==> src/rtl/prng_stream.sv <==
// Burst-oriented pseudo-random source: LCG or Galois LFSR selected per burst,
// words delivered over a valid/ready stream, generator state kept between bursts.
module prng_stream #(
  parameter int unsigned       WIDTH     = 32,
  parameter logic [WIDTH-1:0]  LCG_A     = WIDTH'(1103515245),
  parameter logic [WIDTH-1:0]  LCG_C     = WIDTH'(12345),
  parameter logic [WIDTH-1:0]  LFSR_TAPS = WIDTH'(32'h8020_0003),
  parameter int unsigned       CNT_W     = 16
) (
  input  logic             clk,
  input  logic             rst,
  input  logic             seed_load,
  input  logic [WIDTH-1:0] seed,
  input  logic             mode,
  input  logic             start,
  input  logic [CNT_W-1:0] count,
  output logic             busy,
  output logic             done,
  output logic             out_valid,
  output logic [WIDTH-1:0] out_data,
  input  logic             out_ready
);

  typedef enum logic {
    IDLE = 1'b0,
    RUN  = 1'b1
  } fsm_t;

  fsm_t             r_fsm;
  logic [WIDTH-1:0] r_state;
  logic             r_mode;
  logic [CNT_W-1:0] r_remaining;
  logic             r_busy;
  logic             r_done;
  logic             r_valid;
  logic [WIDTH-1:0] r_data;

  fsm_t             w_fsm_next;
  logic [WIDTH-1:0] w_state_next;
  logic             w_mode_next;
  logic [CNT_W-1:0] w_remaining_next;
  logic             w_busy_next;
  logic             w_done_next;
  logic             w_valid_next;
  logic [WIDTH-1:0] w_data_next;

  logic [WIDTH-1:0] w_base;
  logic [WIDTH-1:0] w_idle_step;
  logic [WIDTH-1:0] w_run_step;

  // One generator step; a zero LFSR state is treated as 1 so it can never lock up.
  function automatic logic [WIDTH-1:0] f_step(input logic [WIDTH-1:0] s, input logic m);
    logic [WIDTH-1:0] s_nz;
    logic [WIDTH-1:0] res;
    s_nz = (s == '0) ? WIDTH'(1) : s;
    if (!m) res = LCG_A * s + LCG_C;
    else    res = (s_nz >> 1) ^ (s_nz[0] ? LFSR_TAPS : '0);
    return res;
  endfunction

  // A seed loaded on the start edge is the base for the first word.
  assign w_base      = seed_load ? seed : r_state;
  assign w_idle_step = f_step(w_base, mode);
  assign w_run_step  = f_step(r_state, r_mode);

  always_comb begin
    w_fsm_next       = r_fsm;
    w_state_next     = r_state;
    w_mode_next      = r_mode;
    w_remaining_next = r_remaining;
    w_busy_next      = r_busy;
    w_done_next      = 1'b0;
    w_valid_next     = r_valid;
    w_data_next      = r_data;

    case (r_fsm)
      IDLE: begin
        if (seed_load) w_state_next = seed;
        if (start) begin
          if (count != '0) begin
            w_mode_next      = mode;
            w_remaining_next = count;
            w_fsm_next       = RUN;
            w_state_next     = w_idle_step;
            w_data_next      = w_idle_step;
            w_valid_next     = 1'b1;
            w_busy_next      = 1'b1;
          end else begin
            w_done_next = 1'b1;
          end
        end
      end
      RUN: begin
        if (r_valid && out_ready) begin
          if (r_remaining > CNT_W'(1)) begin
            w_remaining_next = r_remaining - CNT_W'(1);
            w_state_next     = w_run_step;
            w_data_next      = w_run_step;
          end else begin
            w_remaining_next = '0;
            w_valid_next     = 1'b0;
            w_busy_next      = 1'b0;
            w_done_next      = 1'b1;
            w_fsm_next       = IDLE;
          end
        end
      end
      default: w_fsm_next = IDLE;
    endcase
  end

  always_ff @(posedge clk) begin
    if (rst) begin
      r_fsm       <= IDLE;
      r_state     <= WIDTH'(1);
      r_mode      <= 1'b0;
      r_remaining <= '0;
      r_busy      <= 1'b0;
      r_done      <= 1'b0;
      r_valid     <= 1'b0;
      r_data      <= '0;
    end else begin
      r_fsm       <= w_fsm_next;
      r_state     <= w_state_next;
      r_mode      <= w_mode_next;
      r_remaining <= w_remaining_next;
      r_busy      <= w_busy_next;
      r_done      <= w_done_next;
      r_valid     <= w_valid_next;
      r_data      <= w_data_next;
    end
  end

  assign busy      = r_busy;
  assign done      = r_done;
  assign out_valid = r_valid;
  assign out_data  = r_data;

endmodule
==> config.mk <==
export PLATFORM = ihp-sg13g2
export DESIGN_NAME = prng_stream
export DESIGN_NICKNAME = d
export VERILOG_FILES = /design/src/rtl/prng_stream.sv
export SDC_FILE = /design/constraint.sdc
export NUM_CORES = 1
export LEC_CHECK = 0
export BUFFER_PORTS_ARGS = -buffer_cell sg13g2_buf_4
export CORE_MARGIN = 25
export CORE_UTILIZATION = 70
export CTS_BUF_LIST = sg13g2_buf_8
export CTS_CLUSTER_DIAMETER = 100
export DETAILED_ROUTE_END_ITERATION = 6
export PLACE_DENSITY = 0.87
export SETUP_SLACK_MARGIN = 0.2
export SLEW_MARGIN = 40
export SYNTH_ARGS = -nofsm -noshare
export SYNTH_HDL_FRONTEND = slang
export SYNTH_SLANG_ARGS = --single-unit
==> constraint.sdc <==
create_clock -name clk -period 8.61 [get_ports clk]
set_input_delay 1.722 -clock clk [delete_from_list [all_inputs] [get_ports clk]]
set_output_delay 1.722 -clock clk [all_outputs]
set_load 0.02 [all_outputs]
==> metrics.cfg, run 1 <==
[status]
status = complete, but fails checks
violations = fanout limit

[finish]
diodes = 0
syn2layout_area_growth_pct = -1.92
drive_gt1_frac = 0.0224
fin_nets = 5680

[global_route]
track_usage = 0.176
grt_max_degree = 17
grt_pass1_vias = 35800
grt_pass1_wl_um = 248000
antenna_found_initial = 0
overflow = 0

[flow_run]
drv_cap = 0

[route]
drtAntennaViolNets = 0
vias_per_cell = 7.18
wl_per_cell_um = 29.5
drt_iter0_drc = 4475
wl_um = 166000
num_vias = 40500
firstDrtPassIters = 5
drcViolationCount = 0

[worst_setup_path]
r2r_cells = 31
cp_max_fo = 8
max_stage_delay_ns = 0.31
r2r_end = r_state[26]$_SDFFE_PP0P_
crit_type = in -> reg
r2r-start = r_state[1]$_SDFFE_PP0P_
crit_slowest_cell = a221oi_1
cpMostUsedCell = xnor2_1
crit_path_start_kind = primary input
r2r_slack_ns = 2.68
cp.required_ns = 8.72
cp-end-kind = register
arrival_ns = 7.31
critPathLaunch = seed_load

[floorplanning]
core_um2 = 85800
taps = 0
die_w_um = 345
dieArea_um2 = 119000
pin_count = 89
rows = 77
initial_utilization = 0.711
die_y_um = 345

[hold_path]
hold_path_depth = 2
holdCritStartpoint = out_data[14]$_SDFFE_PP0P_
hp-class = reg -> reg
holdPathEnd = out_data[14]$_SDFFE_PP0P_

[synthesis]
syn_area_um2 = 61000
synth_warnings = 1
avgSynthCellArea_um2 = 10.7
synthCells = 5700
synth-seq-cells = 84
ys_seq_area_frac = 0.0675
synth_cell_type_count = 40

[clock_tree]
cts_max_level = 4
cts_setup_buffers = 0
cts_repair_resize_count = 0
cts_tree = done
insertion_delay_ns = 0.25
path_clk_slew_ns = 0.03
cts_hold_buf = 0
cts_made_buffers = 17
root_buffer = buf_8
cts_buffer_depth = 2
clock_sinks = 84

[timing]
setup_viol = 0
period_needed_ns = 7.20
skew_ns = 0.0171
worst_pin_slew_ns = 0.637
fmax_mhz = 139
fin_hold_ws_ns = 0.303
setup_slack_ns = 1.41
final-hold-violation-count = 0
min_period_over_period = 0.836
rsz0062_at_grt = no
finalSetupTns_ns = 0
final_max_slew_viol_count = 0
drv_fanout = 1
slew_headroom = 0.746

[placed_design]
dp_hpwl_um = 141000
portBuffers = 88
place.gp.congestion = 0.619
dpl_worst_slack_ns = 1.36

[cells by family (layout without fill, tap and decap cells)]
kind of cell,count (synthesis),count (layout),share of synthesized area
buffers and inverters,835,688,0.121
XOR/XNOR,962,962,0.229
AND/OR/NAND/NOR,2170,2170,0.298
other,1,84,0.000119
multiplexers,114,114,0.0339
AO/OA/AOI/OAI,1534,1534,0.250
flip-flops,84,84,0.0675
[worst max-delay path by stage]
| stage | slack, ns | endpoint | cells after the start |
|---|---|---|---|
| 3_5_place_dp | 1.36 | r_state[31]$_SDFFE_PP0P_ | 38 |
| 5_1_grt | 1.10 | r_state[31]$_SDFFE_PP0P_ | 38 |
| 2_1_floorplan | 2.99 | r_state[26]$_SDFFE_PP0P_ | 36 |
| 4_1_cts | 1.62 | r_state[26]$_SDFFE_PP0P_ | 38 |
| 6_report | 1.41 | r_state[31]$_SDFFE_PP0P_ | 38 |
| 3_3_place_gp | 1.60 | r_state[31]$_SDFFE_PP0P_ | 38 |
[cells in the final DEF, fill, tap and decap left out, types with 144 or more instances in the layout]
cell type    n
a21oi_1    524
a22oi_1    144
buf_1      424
inv_1      155
nand2_1    605
nand2b_1   166
nor2_1     583
nor2b_1    155
o21ai_1    626
xnor2_1    770
xor2_1     192
[cells in the mapped netlist]
master | n | area [µm²]
a21oi_1 | 524 | 4750
nand2b_1 | 166 | 1510
buf_1 | 436 | 3160
nand2_2 | 2 | 21.8
nor3_2 | 3 | 49.0
buf_16 | 6 | 272
nor4_2 | 1 | 21.8
a21o_1 | 124 | 1570
xnor2_1 | 770 | 11200
nor2b_2 | 1 | 12.7
a21o_2 | 1 | 14.5
buf_8 | 41 | 967
a22oi_1 | 144 | 1560
a221oi_1 | 111 | 1610
nand2_1 | 605 | 4390
nor2_2 | 1 | 10.9
nand2b_2 | 4 | 58.1
tiehi | 1 | 7.26
mux2_1 | 114 | 2070
and2_1 | 127 | 1150
or4_1 | 7 | 102
dfrbpq_1 | 84 | 4120
buf_4 | 61 | 885
or2_1 | 72 | 653
o21ai_1 | 626 | 5680
nor2_1 | 583 | 4230
a21oi_2 | 4 | 58.1
nor4_1 | 37 | 403
nand3_1 | 132 | 1200
buf_2 | 146 | 1320
or3_1 | 33 | 419
nand4_1 | 31 | 337
inv_1 | 143 | 778
and4_1 | 14 | 203
inv_2 | 2 | 14.5
and3_1 | 34 | 432
nand3b_1 | 32 | 406
nor3_1 | 130 | 1180
nor2b_1 | 155 | 1410
xor2_1 | 192 | 2790
[worst max-delay path, delay by kind of cell]
family	cells	cell delay, ns
compound gates	8	1.18
simple gates	8	0.94
mux	2	0.36
xor+xnor	9	1.36
buf+inv	11	1.73
[state kept, by name (all words and copies together) (netlist names)]
signal	count
out_valid	1
r_fsm	1
r_state	32
r_mode	1
out_data	32
r_remaining	16
done	1
[through the flow]
stage | instance area (µm²) | std cells | util
2_1_floorplan | 61600 | 5783 | -
3_3_place_gp | 59400 | 5607 | 0.692
3_5_place_dp | 59400 | 5607 | 0.692
4_1_cts | 59800 | 5636 | 0.698
5_1_grt | 59800 | 5636 | 0.698
6_report | 59800 | 5636 | 0.698
[routing by layer]
layer / global-route usage / routed length, µm / up-vias
Metal5: 0.00176 / 1970 / -
Metal4: 0.0347 / 26500 / 217
Metal3: 0.269 / 70100 / 3403
Metal2: 0.416 / 68000 / 18100
Metal1: - / - / 18800
[layout make-up]
cell class	count	area [µm²]
clock inverters	12	65.3
clock buffers	17	401
repair buffers	514	4370
fillers	4604	25900
flip-flops and latches	84	4120
multi-input cells	4780	49500
inverters	145	793
tie cells	84	610
Power of run 1 is left out: the tool's default activity adds up to more than one toggle a clock period on the data nets, which glitch-free logic cannot reach.
==> run 2, diff against run 1 <==
- CORE_UTILIZATION: 70 -> 62
- PLACE_DENSITY: 0.87 -> 0.81
- clock period: 8.61 -> 6.2 ns (I/O delays scaled with it)
==> run 2 against run 1 <==
Effect of this change: the flow still finishes with violations (fanout limit); critical path depth down 7; register-to-register slack worse by 2.0 ns; flip-flop and latch count unchanged; hold slack worse by 0.0052 ns; sequential share of layout area down 0.16 points; worst setup slack worse by 1.0 ns; first-iteration DRC count up 2.2%; utilization down 6.6 points; via count up 1.1%; non-clock buffer count up 166; global-route usage down 1.4 points; largest cell class unchanged.
==> metrics.cfg, run 2 (synthesis gave the netlist of run 1 again) <==
[status]
status = complete, but fails checks
violations = fanout limit

[timing]
rsz0062_at_grt = no
min_period_over_period = 0.940
finalSetupTns_ns = 0
skew_ns = 0.00642
drv_fanout = 1
period_needed_ns = 5.83
setup_viol = 0
worst_pin_slew_ns = 0.542
final_max_slew_viol_count = 0
final-hold-violation-count = 0
fmax_mhz = 172
slew_headroom = 0.784

[worst_setup_path]
crit_path_start_kind = primary input
critPathLaunch = seed_load
arrival_ns = 5.93
cp-end-kind = register
r2r_end = r_state[31]$_SDFFE_PP0P_
r2r_slack_ns = 0.72
cpMostUsedCell = o21ai_1
max_stage_delay_ns = 0.33
r2r_cells = 31
r2r-start = r_state[3]$_SDFFE_PP0P_
cp_max_fo = 8
crit_slowest_cell = xor2_1
crit_type = in -> reg
cp.required_ns = 6.30

[floorplanning]
dieArea_um2 = 132000
die_w_um = 364
taps = 0
rows = 82
pin_count = 89
initial_utilization = 0.629
core_um2 = 97000
die_y_um = 364

[clock_tree]
path_clk_slew_ns = 0.03
cts_tree = done
insertion_delay_ns = 0.24
cts_buffer_depth = 2
cts_max_level = 4
cts_made_buffers = 17
root_buffer = buf_8
clock_sinks = 84

[global_route]
track_usage = 0.162
antenna_found_initial = 0
grt_pass1_vias = 36200
grt_max_degree = 17
overflow = 0
grt_pass1_wl_um = 253000

[route]
num_vias = 40900
wl_per_cell_um = 29.7
drtAntennaViolNets = 0
drcViolationCount = 0
drt_iter0_drc = 4573
vias_per_cell = 7.05
firstDrtPassIters = 5
wl_um = 172000

[flow_run]
drv_cap = 0

[placed_design]
dp_hpwl_um = 146000
portBuffers = 88
place.gp.congestion = 0.640

[finish]
final_common_cell = xnor2_1
fin_nets = 5846
nFillCells = 5595
drive_gt1_frac = 0.0331
syn2layout_area_growth_pct = 0.419
layout_common_cells = xnor2_1, o21ai_1, nand2_1, nor2_1, buf_1
diodes = 0

[hold_path]
hp-class = reg -> reg
holdPathEnd = out_data[23]$_SDFFE_PP0P_
holdCritStartpoint = out_data[23]$_SDFFE_PP0P_
hold_path_depth = 2

run 2: cell count changes in the layout (fill, tap and decap cells not counted), moves of 4 or more:
cell    previous run  this run
mux2_2             0         5
buf_8             17        21
mux2_1           114       109
buf_2              2        47
buf_1            424       539
run 2: per-stage QoR:
step	setup slack [ns]	util	hold slack (ns)	std cells	instance area, µm²
2_1_floorplan	1.06	-	0.291	5783	61600
3_3_place_gp	0.229	0.620	0.286	5703	60100
3_5_place_dp	0.118	0.620	0.292	5703	60100
4_1_cts	0.355	0.625	0.301	5732	60600
5_1_grt	0.0918	0.632	0.320	5802	61300
6_report	0.375	0.632	0.298	5802	61300
run 2: worst max-delay path by stage:
stage | to | slack [ns]
4_1_cts | r_state[31]$_SDFFE_PP0P_ | 0.36
6_report | r_state[31]$_SDFFE_PP0P_ | 0.37
5_1_grt | r_state[25]$_SDFFE_PP0P_ | 0.09
3_3_place_gp | r_state[31]$_SDFFE_PP0P_ | 0.23
3_5_place_dp | r_state[25]$_SDFFE_PP0P_ | 0.12
2_1_floorplan | r_state[26]$_SDFFE_PP0P_ | 1.06
run 2: area by class of cell:
cell class	count	area [µm²]	share of cell area
clock buffer	17	401	0.00654
clock inverter	12	65.3	0.00107
inverter	145	793	0.0129
multi-input combinational	4780	49500	0.809
sequential	84	4120	0.0672
tie	84	610	0.00995
timing repair buffer	680	5740	0.0937
run 2: worst max-delay path: cells and delay by family:
family / cells / cell delay (ns)
AO/OA/AOI/OAI: 13 / 1.56
XOR/XNOR: 5 / 1.18
buffers and inverters: 6 / 0.88
AND/OR/NAND/NOR: 6 / 0.88
multiplexers: 1 / 0.19
run 2: metal layers:
layer | track usage | vias to the layer above | wire (µm) | share of wire
Metal5 | 0.00126 | - | 1570 | 0.0091
Metal2 | 0.370 | 18400 | 70900 | 0.41
Metal4 | 0.0296 | 163 | 24500 | 0.14
Metal1 | - | 19100 | - | -
Metal3 | 0.259 | 3227 | 75400 | 0.44
run 2: repair_timing:
action / 4_1_cts / 5_1_grt
hold buffers: 0 / 0
gates resized for setup: 0 / 30
setup buffers: 0 / 70
setup endpoints to repair: 0 / 22
Power of run 2 is left out for the same reason.
==> run 3, diff against run 2 <==
- BUFFER_PORTS_ARGS: -buffer_cell sg13g2_buf_4 -> -buffer_cell sg13g2_buf_1
==> run 3 against run 2 <==
Effect of this change: the run still ends with fanout limit unresolved; hold slack worse by 0.0048 ns; die area stayed put; utilization is 0.60 points lower; first-iteration DRC count is 0.87% lower; routed wire length is 0.43% lower; register-to-register slack hardly changed; worst setup slack worse by 0.028 ns.
==> metrics.cfg, run 3 (synthesis gave the netlist of run 1 again) <==
[clock_tree]
path_clk_slew_ns = 0.04
cts_made_buffers = 17
cts_buffer_depth = 2
cts_tree = done
root_buffer = buf_8
insertion_delay_ns = 0.24
cts_max_level = 4
cts_hold_buf = 0
clock_sinks = 84

[worst_setup_path]
cp-end-kind = register
crit_slowest_cell = mux2_1
arrival_ns = 5.97
max_stage_delay_ns = 0.23
crit_path_end = out_data[21]$_SDFFE_PP0P_
cpMostUsedCell = o21ai_1
r2r-start = r_state[7]$_SDFFE_PP0P_
r2r_slack_ns = 0.73
cp.required_ns = 6.31
cp_max_fo = 8
crit_type = in -> reg
critPathLaunch = seed_load
r2r_cells = 31
crit_path_start_kind = primary input
r2r_end = r_state[31]$_SDFFE_PP0P_

[global_route]
grt_pass1_vias = 36300
grt_max_degree = 17
track_usage = 0.161
antenna_found_initial = 3
grt_pass1_wl_um = 253000
overflow = 0

[route]
drcViolationCount = 0
wl_metal2_um = 70200
drtAntennaViolNets = 0
wl_um = 172000
firstDrtPassIters = 5
vias_per_cell = 7.08
wl_metal3_um = 75100
wl_metal4_um = 24000
drt_iter0_drc = 4533
num_vias = 41100
wl_per_cell_um = 29.6

[finish]
nFillCells = 5617
drive_gt1_frac = 0.0188
final_util = 0.626
fin_nets = 5845
diodes = 0
final_common_cell = xnor2_1
instances_no_fill = 5801
layout_common_cells = xnor2_1, buf_1, o21ai_1, nand2_1, nor2_1
syn2layout_area_growth_pct = -0.538

[floorplanning]
taps = 0
initial_utilization = 0.629
die_w_um = 364
die_y_um = 364
dieArea_um2 = 132000
core_um2 = 97000
pin_count = 89
rows = 82

[placed_design]
place_inst = 5709
dp_hpwl_um = 145000
portBuffers = 88
place.gp.congestion = 0.642

[timing]
drv_fanout = 1
rsz0062_at_grt = no
final-hold-violation-count = 0
slew_headroom = 0.771
worst_pin_slew_ns = 0.574
setup_viol = 0
min_period_over_period = 0.944
period_needed_ns = 5.85
final_max_slew_viol_count = 0
fmax_mhz = 171
skew_ns = 0.00813

[status]
violations = fanout limit
status = complete, but fails checks

[hold_path]
hp-class = reg -> reg

[flow_run]
drv_cap = 0

## run 3: cell count changes in the layout (fill, tap and decap cells not counted), moves of 4 or more
cell,previous run,this run
a21oi_1,521,513
a21oi_2,7,15
buf_1,539,630
buf_2,47,42
buf_4,90,3
nand2b_1,166,162
nand2b_2,4,8
## run 3: area by class of cell
type	count	area (µm²)	share of cell area
Clock inverter	12	65.3	0.00108
Tie cell	84	610	0.0100
Sequential cell	84	4120	0.0678
Clock buffer	17	401	0.00661
Inverter	145	793	0.0131
Multi-Input combinational cell	4780	49600	0.817
Timing Repair Buffer	679	5090	0.0839
## run 3: worst min-delay path by stage
stage | start | endpoint | slack (ns) | cells after the start
final | out_data[28]$_SDFFE_PP0P_ | out_data[28]$_SDFFE_PP0P_ | 0.29 | 2
after global routing | out_data[28]$_SDFFE_PP0P_ | out_data[28]$_SDFFE_PP0P_ | 0.31 | 2
after CTS | out_data[28]$_SDFFE_PP0P_ | out_data[28]$_SDFFE_PP0P_ | 0.30 | 2
after detailed placement | out_data[28]$_SDFFE_PP0P_ | out_data[28]$_SDFFE_PP0P_ | 0.29 | 2
after global placement | r_state[7]$_SDFFE_PP0P_ | r_state[7]$_SDFFE_PP0P_ | 0.28 | 2
after floorplan | r_remaining[10]$_SDFFE_PP0P_ | r_remaining[10]$_SDFFE_PP0P_ | 0.29 | 2
## run 3: critical path, delay by kind of cell
kind                      cells  cell delay, ns
muxes                         1            0.23
and+or+nand+nor               3            0.43
buffers and inverters         7            0.96
xor gates and xnor gates      7            1.05
AOI/OAI and AO/OA            16            2.05
## run 3: what timing repair did
action / CTS / global route
resized for setup: 0 / 30
setup buffers: 2 / 61
pin swaps: 1 / 41
setup endpoints to repair: 1 / 24
## run 3: metrics by stage
stage               area [µm²]  hold WS, ns  TNS (ns)  setup slack (ns)
global placement         59500        0.284         0            0.0691
detailed placement       59500        0.287    -0.194           -0.0676
finish                   60700        0.293         0             0.347
floorplan                61600        0.291         0              1.06
global route             60700        0.309         0             0.148
CTS                      60000        0.295         0             0.304
## run 3: metal layers
metal   GRT usage  share of wire  up-vias
Metal2      0.371           0.41    18500
Metal5    0.00293          0.014        -
Metal4     0.0240           0.14      227
Metal1          -              -    19100
Metal3      0.258           0.44     3238
Power of run 3 is left out for the same reason.
